<file path="config.mk">
export PLATFORM = asap7
export DESIGN_NAME = uart_rx_fifo
export DESIGN_NICKNAME = d
export VERILOG_FILES = /design/src/rtl/uart_pkg.sv /design/src/rtl/uart_sync_fifo.sv /design/src/rtl/uart_rx_fifo.sv
export SDC_FILE = /design/constraint.sdc
export NUM_CORES = 1
export LEC_CHECK = 0
export ABC_CLOCK_PERIOD_IN_PS = 770
export BUFFER_PORTS_ARGS = -buffer_cell BUFx2_ASAP7_75t_R
export CAP_MARGIN = 10
export CORE_ASPECT_RATIO = 0.6
export CORE_MARGIN = 1
export CORE_UTILIZATION = 55
export CORNER = WC
export DETAILED_ROUTE_END_ITERATION = 8
export PLACE_DENSITY = 0.76
export SKIP_CTS_REPAIR_TIMING = 1
export SYNTH_ARGS = -nofsm -noshare
export SYNTH_HDL_FRONTEND = slang
export SYNTH_SLANG_ARGS = --single-unit
export TNS_END_PERCENT = 5
</file>
<file path="constraint.sdc">
# times in ps, capacitances in fF
create_clock -name clk -period 770 [get_ports clk]
set_clock_uncertainty 10 [all_clocks]
set_input_delay 115.5 -clock clk [delete_from_list [all_inputs] [get_ports clk]]
set_output_delay 115.5 -clock clk [all_outputs]
set_load 1 [all_outputs]
</file>
<file path="src/rtl/uart_pkg.sv">
// uart_pkg: shared FSM states, oversampling constants and the bit-period helper for the UART receiver
package uart_pkg;
    typedef enum logic [2:0] {IDLE, START, DATA, STOP, BRK_WAIT} rx_state_t;
    localparam int OVERSAMPLE_SHIFT = 4;
    localparam int CPB_W = 20;
    // A divisor of 0 behaves as 1 so the bit period can never collapse to zero
    function automatic logic [CPB_W-1:0] calc_cpb(input logic [15:0] dbr);
        return {4'b0, (dbr == 16'd0) ? 16'd1 : dbr} << OVERSAMPLE_SHIFT;
    endfunction
endpackage

</file>
<file path="src/rtl/uart_sync_fifo.sv">
// uart_sync_fifo: first-word-fall-through synchronous FIFO with occupancy count and overrun pulse
// Ports: clk, reset (sync, active-high); push/wr_data write side; pop/rd_data/rd_valid FWFT read side;
//        count = occupancy, count_nxt = occupancy after this cycle's update; overrun = dropped-push pulse.
module uart_sync_fifo #(
    parameter int DEPTH = 16,
    parameter int WIDTH = 8,
    localparam int AW = $clog2(DEPTH),
    localparam int CW = AW + 1
) (
    input  logic             clk,
    input  logic             reset,
    input  logic             push,
    input  logic [WIDTH-1:0] wr_data,
    input  logic             pop,
    output logic [WIDTH-1:0] rd_data,
    output logic             rd_valid,
    output logic [CW-1:0]    count,
    output logic [CW-1:0]    count_nxt,
    output logic             overrun
);
    logic [WIDTH-1:0] mem [DEPTH];
    logic [AW-1:0] wptr, rptr;
    logic do_push, do_pop;
    assign rd_valid = count != '0;
    assign do_pop = pop && rd_valid;
    // A pop in the same cycle frees the slot, so a full FIFO still accepts the push
    assign do_push = push && (count != CW'(DEPTH) || do_pop);
    assign count_nxt = count + CW'(do_push) - CW'(do_pop);
    assign rd_data = rd_valid ? mem[rptr] : '0;
    always_ff @(posedge clk)
        if (do_push) mem[wptr] <= wr_data;
    always_ff @(posedge clk) begin
        if (reset) begin
            wptr <= '0;
            rptr <= '0;
            count <= '0;
            overrun <= 1'b0;
        end else begin
            wptr <= wptr + AW'(do_push);
            rptr <= rptr + AW'(do_pop);
            count <= count_nxt;
            overrun <= push && !do_push;
        end
    end
endmodule

</file>
<file path="src/rtl/uart_rx_fifo.sv">
// uart_rx_fifo: 16x-oversampled UART receiver (8N1+, LSB first) feeding a FWFT FIFO with RTS flow control
// Ports: clk, reset (sync, active-high); rxd async serial in; dbr bit divisor (CPB = dbr<<4, 0 means 1);
//        rd_en/rd_data/rd_valid/fifo_count FIFO read side; rts_n = 1 asks the sender to hold off;
//        frame_err/overrun_err one-cycle error pulses; busy = receiver mid-frame.
// Build option: UART_RX_GLITCH_FILTER_EN inserts a 3-sample majority filter after the synchronizer.
module uart_rx_fifo
    import uart_pkg::*;
#(
    parameter int FIFO_DEPTH = 16,
    parameter int DATA_WIDTH = 8,
    parameter int RTS_THRESHOLD = 12,
    localparam int CW = $clog2(FIFO_DEPTH) + 1,
    localparam int IW = $clog2(DATA_WIDTH)
) (
    input  logic                  clk,
    input  logic                  reset,
    input  logic                  rxd,
    input  logic [15:0]           dbr,
    input  logic                  rd_en,
    output logic [DATA_WIDTH-1:0] rd_data,
    output logic                  rd_valid,
    output logic [CW-1:0]         fifo_count,
    output logic                  rts_n,
    output logic                  frame_err,
    output logic                  overrun_err,
    output logic                  busy
);
    logic rx_meta, rxs, rx;
    always_ff @(posedge clk) begin
        if (reset) begin
            rx_meta <= 1'b1;
            rxs <= 1'b1;
        end else begin
            rx_meta <= rxd;
            rxs <= rx_meta;
        end
    end
`ifdef UART_RX_GLITCH_FILTER_EN
    logic [1:0] hist;
    always_ff @(posedge clk) begin
        if (reset) begin
            hist <= 2'b11;
            rx <= 1'b1;
        end else begin
            hist <= {hist[0], rxs};
            rx <= (rxs & hist[0]) | (rxs & hist[1]) | (hist[0] & hist[1]);
        end
    end
`else
    assign rx = rxs;
`endif
    rx_state_t state, state_n;
    logic [CPB_W-1:0] cnt, cnt_n, cpb, cpb_n;
    logic [DATA_WIDTH-1:0] sh, sh_n;
    logic [IW-1:0] idx, idx_n;
    logic push, ferr_n;
    logic [CW-1:0] count_nxt;
    always_ff @(posedge clk) begin
        if (reset) begin
            state <= IDLE;
            cnt <= '0;
            cpb <= '0;
            sh <= '0;
            idx <= '0;
            frame_err <= 1'b0;
            rts_n <= 1'b1;
        end else begin
            state <= state_n;
            cnt <= cnt_n;
            cpb <= cpb_n;
            sh <= sh_n;
            idx <= idx_n;
            frame_err <= ferr_n;
            rts_n <= count_nxt >= CW'(RTS_THRESHOLD);
        end
    end
    always_comb begin
        state_n = state;
        cnt_n = cnt + 1'b1;
        cpb_n = cpb;
        sh_n = sh;
        idx_n = idx;
        push = 1'b0;
        ferr_n = 1'b0;
        case (state)
            IDLE: begin
                cnt_n = '0;
                if (!rx) begin
                    state_n = START;
                    cpb_n = calc_cpb(dbr);
                end
            end
            START:
                // Mid-start-bit check: a line back high here was noise
                if (cnt == (cpb >> 1) - 1'b1) begin
                    cnt_n = '0;
                    idx_n = '0;
                    state_n = rx ? IDLE : DATA;
                end
            DATA:
                if (cnt == cpb - 1'b1) begin
                    cnt_n = '0;
                    sh_n = {rx, sh[DATA_WIDTH-1:1]};
                    idx_n = idx + 1'b1;
                    if (idx == IW'(DATA_WIDTH - 1)) state_n = STOP;
                end
            STOP:
                if (cnt == cpb - 1'b1) begin
                    cnt_n = '0;
                    push = rx;
                    ferr_n = !rx;
                    state_n = rx ? IDLE : BRK_WAIT;
                end
            BRK_WAIT: begin
                // Absorb a held-low line so a break reports only one frame error
                cnt_n = '0;
                if (rx) state_n = IDLE;
            end
            default: state_n = IDLE;
        endcase
    end
    assign busy = state != IDLE;
    uart_sync_fifo #(.DEPTH(FIFO_DEPTH), .WIDTH(DATA_WIDTH)) u_fifo (
        .clk(clk),
        .reset(reset),
        .push(push),
        .wr_data(sh_n),
        .pop(rd_en),
        .rd_data(rd_data),
        .rd_valid(rd_valid),
        .count(fifo_count),
        .count_nxt(count_nxt),
        .overrun(overrun_err)
    );
endmodule

</file>
==> impl_metrics.tcl, run 1 <==
set metrics [dict create \
    cts_buffers 17 \
    peakVddDrop_uv 3214 \
    instances_no_fill 1393 \
    grt_pass1_vias 9279 \
    drt_wl_total_um 3190 \
    root_buffer "BUFx8" \
    critPathRequiredTime_ps 863 \
    drive_gt1_share_pct 35.62 \
    syn_avg_cell_area_um2 0.1277 \
    cp_cell_sequence "AND4x2 > AND5x1 > AND3x2 > XNOR2x2 > OR3x1 > NOR2x1 > AND3x1 > FAx1 > XNOR2x2 > XNOR2x2 > AND4x1 > OA21x2 > OR4x1" \
    syn-num-nets 1284 \
    fin_setup_tns_ps 0 \
    cp-end-kind "flop" \
    place_hpwl_um 2242 \
    slew_viol_final 0 \
    ios 38 \
    crit_path_start "cpb[7]$_SDFFE_PP0P_" \
    rsz0062_at_grt "true" \
    maxCapViolCount 0 \
    cp-endpoint "rts_n$_SDFF_PP1_" \
    die_height_um 15.26 \
    worst-path-max-fanout 6 \
    cp-start-kind "flop" \
    clkTransAtPathRegs_ps 21 \
    ys_types 41 \
    overflow 0 \
    powerDensity_nw_per_um2 4642 \
    synthCells 1263 \
    grt_busiest_layer "M2" \
    drtIter0Drc 258 \
    clock_path_buffers 2 \
    fin_crit_sh_pct 99.67 \
    initial_core_util_pct 56.48 \
    synthArstFlopShare_pct 0 \
    r2r-start "cpb[7]$_SDFFE_PP0P_" \
    numPlacedInstances 1348 \
    outcome "finished clean" \
    dpl-instance-area_um2 162.3 \
    hold_viol_final 0 \
    clk_latency_ps 116 \
    num_rows 48 \
    io_buffers 37 \
    coreArea_um2 285.5 \
    cp.arrival_ps 860 \
    viasPerCell 7.782 \
    syn-cell-area_um2 161.3 \
    htree_levels 4 \
    m2_usage_pct 29.26 \
    antenna_left 0 \
    synth_warnings 1 \
    use_m4_pct 3.176 \
    first_pass_iters 4 \
    synth_seq_cells 196 \
    syn_to_final_growth_pct 6.962 \
    cpPeakStageDelay_ps 87 \
    crit_top_cell "XNOR2x2" \
    grt_pass1_wl_um 4919 \
    grt_max_degree 39 \
    diodes 0 \
    relSlewSlack_pct 26.67 \
    worst_slew_pin_slew_ps 234.7 \
    r2r_end "rts_n$_SDFF_PP1_" \
    r2r_cells 13 \
    worst-r2r-setup-slack_ps 3 \
    final_area_um2 172.5 \
    fmax_ghz 1.303 \
    vias 10840 \
    hold_path_class "in -> reg" \
    die-area_um2 368.0 \
    cellLeakagePower_nw 2446 \
    routabilityCongestion 0.5873 \
    grt_usage_pct 10.60 \
    hold_depth 2 \
    setup_viol 0 \
    cts_tree "built" \
    slowest_stage "DFFHQNx1" \
    wl_per_cell_um 2.290 \
    cts_sinks 196 \
    synth-seq-area-share_pct 35.44 \
    whs_ps 27.66 \
    die_x_um 24.11 \
    post-route-min-period_ps 767.4 \
    drcViolationCount 0 \
    worstSetupPathType "reg -> reg" \
    final_nets 1305 \
    use_m3_pct 17.53 \
    synth-main-ff-cell "DFFHQNx1" \
]
-- how the worst min path moves through the flow --
stage	from	endpoint	slack, ps
2_1_floorplan	rx_meta$_SDFF_PP1_	rx$_SDFF_PP1_	57
3_3_place_gp	rx_meta$_SDFF_PP1_	rx$_SDFF_PP1_	57
3_5_place_dp	rx_meta$_SDFF_PP1_	rx$_SDFF_PP1_	60
4_1_cts	rxd	rx_meta$_SDFF_PP1_	24
5_1_grt	rxd	rx_meta$_SDFF_PP1_	22
6_report	rxd	rx_meta$_SDFF_PP1_	28
-- per-layer routing --
metal	share of wire, %	wire [µm]	vias to the layer above
M1	-	-	4270
M2	46	1462	5814
M3	40	1291	697
M4	12	383	59
M5	1.6	52	0
M6	0	0	0
M7	0	0	-
-- cell usage after synthesis, types with 2 or more instances --
library cell,n,area share (%)
AND2x2,34,1.8
AND3x1,64,3.5
AND4x1,11,0.70
AND4x2,2,0.14
AND5x1,6,0.43
AO21x1,77,4.2
AO21x2,70,4.4
AO221x1,2,0.18
AO32x1,2,0.14
AOI211x1,4,0.43
AOI21x1,5,0.36
BUFx12f,2,0.33
BUFx2,63,2.8
BUFx3,30,1.6
BUFx4f,2,0.14
BUFx6f,5,0.45
DFFHQNx1,196,35
INVx1,107,2.9
NAND2x1,119,6.5
NAND2x2,7,0.63
NAND3x1,8,0.80
NOR2x1,135,7.3
NOR3x1,5,0.50
NOR3x2,15,2.7
OA211x2,85,6.1
OA21x2,25,1.6
OAI21x1,6,0.43
OR2x2,16,0.87
OR3x1,56,3.0
OR4x1,19,1.2
OR5x1,13,0.94
XNOR2x2,53,5.3
XOR2x2,11,1.1
-- layout by cell type, fill, tap and decap left out, types with 2 or more instances in the layout --
master    instances
NOR3x1            5
BUFx16f          16
AOI21x1           5
BUFx24            3
INVx6             2
AO221x1           2
AND4x2            2
OA21x2           25
NOR3x2           15
NOR2x1          135
OR2x2            16
OA211x2          85
BUFx2            81
BUFx6f            8
AND3x2            2
AND4x1           11
INVx1           106
OR4x1            19
AO21x1           77
DFFHQNx1        195
BUFx3            14
XOR2x2           11
XNOR2x2          53
INVx3             2
NAND2x1         119
AND3x1           63
AO21x2           70
OAI21x1           6
AOI211x1          4
BUFx4f            4
NAND3x1           8
OR5x1            13
AND5x1            6
AO32x1            2
NAND2x2           7
OR3x1            56
BUFx10            2
AND2x2           34
-- worst max-delay path: cells and delay by family, from the launching register on --
| family | cells | cell delay (ps) |
|---|---|---|
| AO/OA/AOI/OAI | 1 | 35 |
| XOR/XNOR | 3 | 173 |
| adder cells (fa/ha/maj) | 1 | 37 |
| flip-flops | 1 | 87 |
| AND/OR/NAND/NOR | 8 | 411 |
-- logic make-up (layout without fill, tap and decap cells) --
family / count (synthesis) / after routing / synth area share, %
AOI/OAI and AO/OA: 281 / 281 / 18.52
xor gates and xnor gates: 64 / 64 / 6.365
adders and majority gates: 1 / 1 / 0.1266
buffers and inverters: 210 / 244 / 8.426
DFF: 196 / 196 / 35.44
and+or+nand+nor: 511 / 511 / 31.12
-- area by class of cell --
type / count / area [µm²]
clock buffers: 25 / 7.377
repair buffers: 105 / 8.529
flip-flops and latches: 196 / 57.18
clock inverters: 7 / 1.371
fillers: 1437 / 113.0
inverters: 107 / 4.695
multi-input cells: 857 / 90.54
well taps: 96 / 2.799
-- metrics by stage --
step	power, mW	utilization [%]	setup WS (ps)
finish	0.8008	60.41	2.572
global route	0.8218	60.41	-12.40
CTS	0.7975	59.90	-4.361
detailed placement	0.5355	56.83	5.465
global placement	0.5335	56.83	15.41
floorplan	0.4984	-	-22.48
-- state kept, by name (all words and copies together), names as in the netlist --
| signal | count |
|---|---|
| u_fifo.mem | 128 |
| u_fifo.rptr | 4 |
| rts_n | 1 |
| sh | 8 |
| u_fifo.count | 5 |
| cnt | 20 |
| rx | 1 |
| rx_meta | 1 |
| idx | 3 |
| cpb | 16 |
| u_fifo.wptr | 4 |
| u_fifo.overrun | 1 |
| frame_err | 1 |
| state | 3 |
-- report_power, final --
group / leakage [nW] / switching, mW / internal [mW]
clock: 174 / 0.101 / 0.166
sequential: 498 / 0.0120 / 0.255
combinational: 1770 / 0.128 / 0.137
No activity file was read; power rests on OpenSTA's default activity.
==> run 2, diff against run 1 <==
- CELL_PAD_IN_SITES_DETAIL_PLACEMENT: not set -> 0
- CELL_PAD_IN_SITES_GLOBAL_PLACEMENT: not set -> 1
- CORE_UTILIZATION: 55 -> 45
- PLACE_DENSITY: 0.76 -> 0.77
==> run 2 against run 1 <==
- core utilization down 11 points
- critical endpoint unchanged
- worst setup slack better by 2.2 ps
- first-iteration DRC count is 3.1% higher
- clock power down 6%
- via count grew 1.4%
- sequential power hardly changed
- final area grew 0.96%
- highest routed layer unchanged
- wire length rose by 3.5%
- sequential cell count unchanged
==> impl_metrics.tcl, run 2 (synthesized netlist as in run 1, its figures left out) <==
set metrics [dict create \
    io_buffers 37 \
    use_m4_pct 2.350 \
    cp.arrival_ps 858 \
    grt_pass1_vias 9447 \
    fin_crit_sh_pct 99.39 \
    top_regs "u_fifo.mem x128, cnt x20, cpb x16" \
    die_x_um 26.44 \
    layout_commonest_cell "DFFHQNx1" \
    htree_levels 4 \
    path_buf_inv 1 \
    largest-register "u_fifo.mem" \
    grt_pass1_wl_um 5108 \
    ios 38 \
    cp-start-kind "flop" \
    overflow 0 \
    grt_max_degree 34 \
    drive_gt1_share_pct 36.56 \
    outcome "finished clean" \
    cts_buffers 17 \
    slew_viol_final 0 \
    m2_length_um 1702 \
    maxCapViolCount 0 \
    cpPeakStageDelay_ps 88 \
    powerDensity_nw_per_um2 4546 \
    relSlewSlack_pct 27.45 \
    hold_depth 2 \
    r2r-start "cpb[5]$_SDFFE_PP0P_" \
    coreArea_um2 355.9 \
    grt_busiest_layer "M2" \
    worstHoldStart "rxd" \
    final_nets 1319 \
    routabilityCongestion 0.5863 \
    root_buffer "BUFx8" \
    cp-end-kind "flop" \
    clk_latency_ps 121 \
    cts_sinks 196 \
    r2r_end "rts_n$_SDFF_PP1_" \
    fin_total_pwr_mw 0.7916 \
    m2_usage_pct 26.89 \
    drt_wl_total_um 3301 \
    worst-path-max-fanout 7 \
    worst-r2r-setup-slack_ps 5 \
    pre_cts_ws_ps 5.814 \
    crit_top_cell "XNOR2x2" \
    cp_cell_sequence "BUFx6f > XNOR2x2 > XNOR2x2 > AO21x1 > OR4x1 > OR4x1 > NOR2x1 > AND3x2 > FAx1 > XNOR2x2 > XNOR2x2 > AND4x1 > OA21x2 > OR4x1" \
    dr_wl_m4_um 281 \
    r2r_cells 14 \
    worstSetupPathType "reg -> reg" \
    syn_to_final_growth_pct 7.984 \
    grt_usage_pct 9.095 \
    critPathRequiredTime_ps 862 \
    initial_core_util_pct 45.32 \
    worst_slew_pin_slew_ps 232.2 \
    die-area_um2 440.6 \
    die_height_um 16.66 \
    wl_per_cell_um 2.328 \
    place_hpwl_um 2375 \
    viasPerCell 7.752 \
    holdPathEnd "rx_meta$_SDFF_PP1_" \
    peakVddDrop_uv 1985 \
    post-route-min-period_ps 765.3 \
    cellLeakagePower_nw 2512 \
    clock_path_buffers 2 \
    drcViolationCount 0 \
    diodes 0 \
    final_cell_mix "194 x DFFHQNx1, 135 x NOR2x1, 119 x NAND2x1" \
    layout_setup_ws_ps 4.732 \
    rsz0062_at_grt "true" \
    fmax_ghz 1.307 \
    antenna_left 0 \
    num_rows 54 \
    dr_wl_m3_um 1282 \
    crit_family "simple AND/OR/NAND/NOR gates" \
    hold_path_class "in -> reg" \
    use_m3_pct 14.37 \
    setup_viol 0 \
    vias 10990 \
    first_pass_iters 4 \
    cts_tree "built" \
    hold_viol_final 0 \
    drtIter0Drc 266 \
    fillers 1749 \
    slowest_stage "DFFHQNx1" \
    clkTransAtPathRegs_ps 25 \
    largest_register_ffs 128 \
]
[run 2: cell types whose count changed in the layout (fill, tap and decap cells not counted), sizes merged]
| cell | previous run | this run |
|---|---|---|
| CKINVDC | 3 | 2 |
| INV | 111 | 113 |
| BUF | 130 | 142 |
[run 2: final cells by class]
cell class | instances | area (µm²) | share of cell area (%)
clock inverters | 8 | 1.298 | 0.7451
clock buffers | 23 | 6.605 | 3.793
inverters | 107 | 4.695 | 2.696
flip-flops and latches | 196 | 57.20 | 32.84
repair buffers | 119 | 10.45 | 6.003
well taps | 108 | 3.149 | 1.808
multi-input cells | 857 | 90.75 | 52.11
[run 2: how the worst max path moves through the flow]
| stage | slack (ps) | to | startpoint | depth (start not counted) |
|---|---|---|---|---|
| global route | -12 | rts_n$_SDFF_PP1_ | cpb[4]$_SDFFE_PP0P_ | 14 |
| finish | 5 | rts_n$_SDFF_PP1_ | cpb[5]$_SDFFE_PP0P_ | 14 |
| global placement | 17 | rts_n$_SDFF_PP1_ | cpb[5]$_SDFFE_PP0P_ | 14 |
| floorplan | -22 | rts_n$_SDFF_PP1_ | cpb[6]$_SDFFE_PP0P_ | 14 |
| detailed placement | 6 | u_fifo.mem[10][5]$_DFFE_PP_ | cpb[9]$_SDFFE_PP0P_ | 10 |
| CTS | -4 | rts_n$_SDFF_PP1_ | cpb[5]$_SDFFE_PP0P_ | 14 |
[run 2: worst register-to-register path: cells and delay by family, from the launching register on]
| kind | cells | stage delay, ps |
|---|---|---|
| XOR/XNOR | 4 | 211 |
| buffers and inverters | 1 | 40 |
| AND/OR/NAND/NOR | 6 | 286 |
| adder cells (fa/ha/maj) | 1 | 33 |
| AO/OA/AOI/OAI | 2 | 79 |
| flip-flops | 1 | 88 |
[run 2: layer usage]
layer  share of wire, %  vias up
M1                    -     4296
M2                   52     6121
M4                  8.5       41
M3                   39      534
M6                    0        0
M5                  1.0        0
M7                    0        -
[run 2: power breakdown]
| part | switching [mW] | internal, mW | leakage [nW] |
|---|---|---|---|
| clock | 0.102 | 0.150 | 160 |
| combinational | 0.131 | 0.141 | 1850 |
| sequential | 0.0115 | 0.255 | 498 |
[run 2: through the flow]
step	util (%)	std cells	instance area [µm²]	TNS, ps	hold WS, ps
6_report	48.93	1418	174.1	0	24.94
5_1_grt	48.93	1418	174.1	-11.70	18.31
4_1_cts	48.50	1408	172.6	-5.666	22.15
3_5_place_dp	46.28	1377	164.7	0	58.05
3_3_place_gp	46.28	1377	164.7	0	57.98
2_1_floorplan	-	1263	161.3	-22.48	57.36
==> run 3, diff against run 2 <==
- ABC_CLOCK_PERIOD_IN_PS: 770 -> 910
- CORE_UTILIZATION: 45 -> 54
- PLACE_DENSITY: 0.77 -> 0.86
- clock period: 770 -> 910 ps (I/O delays scaled with it)
==> run 3 against run 2 <==
- final area is 3.7% lower
- core utilization is 8.0 points higher
- clock-buffer cell count is 1 higher
- highest routed layer unchanged
==> impl_metrics.tcl, run 3 (synthesized netlist as in run 1, its figures left out) <==
set metrics [dict create \
    outcome "finished clean" \
    rsz0062_at_grt "false" \
    drcViolationCount 0 \
    largest-register "u_fifo.mem" \
    layout_commonest_cell "DFFHQNx1" \
    setup_viol 0 \
    cp-start-kind "flop" \
    wl_per_cell_um 2.327 \
    hold_path_class "in -> reg" \
    vias 10560 \
    cpPeakStageDelay_ps 116 \
    fmax_ghz 1.183 \
    routabilityCongestion 0.5789 \
    coreArea_um2 294.3 \
    path_buf_inv 0 \
    hold_viol_final 0 \
    syn_to_final_growth_pct 3.978 \
    final_cell_mix "195 x DFFHQNx1, 135 x NOR2x1, 119 x NAND2x1" \
    final_nets 1257 \
    critPathRequiredTime_ps 1002 \
    io_buffers 37 \
    worstHoldStart "rxd" \
    final_core_util_pct 56.97 \
    fin_setup_tns_ps 0 \
    die_height_um 15.39 \
    use_m4_pct 3.222 \
    relSlewSlack_pct 21.89 \
    top_regs "u_fifo.mem x128, cnt x20, cpb x16" \
    grt_usage_pct 10.43 \
    clk_latency_ps 116 \
    worst-path-max-fanout 7 \
    worstSetupPathType "reg -> reg" \
    drtIter0Drc 319 \
    slowest_stage "DFFHQNx1" \
    r2r-start "cpb[11]$_SDFFE_PP0P_" \
    cp_cell_sequence "AND4x1 > AND5x1 > AND3x1 > XNOR2x2 > OR3x1 > NOR2x1 > AND3x1 > FAx1 > XNOR2x2 > XNOR2x2 > AND4x1 > OA21x2 > OR4x1" \
    m2_usage_pct 29.54 \
    post-route-min-period_ps 845.6 \
    use_m3_pct 16.45 \
    crit_family "simple AND/OR/NAND/NOR gates" \
    cp-end-kind "flop" \
    cts_sinks 196 \
    cellLeakagePower_nw 2336 \
    crit_path_start "cpb[11]$_SDFFE_PP0P_" \
    grt_max_degree 47 \
    die-area_um2 374.0 \
    slew_viol_final 0 \
    grt_pass1_vias 9049 \
    crit_top_cell "XNOR2x2" \
    drt_wl_total_um 3135 \
    grt_pass1_wl_um 4842 \
    ios 38 \
    first_pass_iters 4 \
    num_rows 49 \
    place_hpwl_um 2231 \
    grt_busiest_layer "M2" \
    viasPerCell 7.843 \
    clkTransAtPathRegs_ps 21 \
    root_buffer "BUFx8" \
    peakVddDrop_uv 1627 \
    cts_buffers 17 \
    maxCapViolCount 0 \
    drive_gt1_share_pct 33.07 \
    diodes 0 \
    die_x_um 24.31 \
    cp.arrival_ps 938 \
    htree_levels 4 \
    clock_path_buffers 2 \
    worst_slew_pin_slew_ps 249.9 \
    fin_crit_sh_pct 92.93 \
    overflow 0 \
    antenna_left 0 \
    initial_core_util_pct 54.79 \
    powerDensity_nw_per_um2 3926 \
    cts_tree "built" \
    largest_register_ffs 128 \
]
run 3: changes by cell type in the layout (fill, tap and decap cells not counted), moves of 3 or more:
cell / previous run / this run
BUFx4f: 4 / 0
BUFx3: 5 / 2
BUFx5: 3 / 0
BUFx6f: 21 / 1
BUFx10: 0 / 4
BUFx2: 90 / 55
run 3: cell type report:
cell class | instances | area, µm²
Clock buffer | 24 | 7.071
Clock inverter | 8 | 1.094
Fill cell | 1497 | 126.7
Inverter | 107 | 4.695
Multi-Input combinational cell | 857 | 90.53
Sequential cell | 196 | 57.18
Tap cell | 98 | 2.858
Timing Repair Buffer | 57 | 4.257
run 3: final timing paths:
kind	to	slack, ps	cells after the start
hold reg to reg	rx$_SDFF_PP1_	55	1
hold / removal	rx_meta$_SDFF_PP1_	47	2
setup / recovery	rts_n$_SDFF_PP1_	64	13
setup reg to reg	rts_n$_SDFF_PP1_	64	13
run 3: through the flow:
step | hold slack, ps | area, µm² | setup slack [ps] | instances | power, mW
detailed placement | 62.48 | 159.5 | 77.70 | 1315 | 0.4435
global placement | 62.72 | 159.5 | 83.58 | 1315 | 0.4427
CTS | 41.95 | 167.7 | 72.77 | 1347 | 0.6599
global route | 41.32 | 167.7 | 46.01 | 1347 | 0.6766
floorplan | 57.36 | 161.3 | 117.5 | 1263 | 0.4221
finish | 46.50 | 167.7 | 64.38 | 1347 | 0.6583
run 3: worst register-to-register path, stage delays in order (launching register included):
cell	delay, ps
DFFHQNx1	116
AND4x1	88
AND5x1	82
AND3x1	55
XNOR2x2	66
OR3x1	63
NOR2x1	24
AND3x1	48
FAx1	43
XNOR2x2	56
XNOR2x2	59
AND4x1	30
OA21x2	35
OR4x1	57
run 3: metal layers:
layer / part of all wire, % / wire, µm
M4: 12 / 372
M7: 0 / 0
M3: 39 / 1219
M5: 1.8 / 57
M2: 47 / 1486
M6: 0 / 0
run 3: where the power goes:
part / switching (mW) / internal (mW)
Sequential: 0.0137 / 0.216
Clock: 0.0844 / 0.136
Combinational: 0.100 / 0.107
Total: 0.198 / 0.458
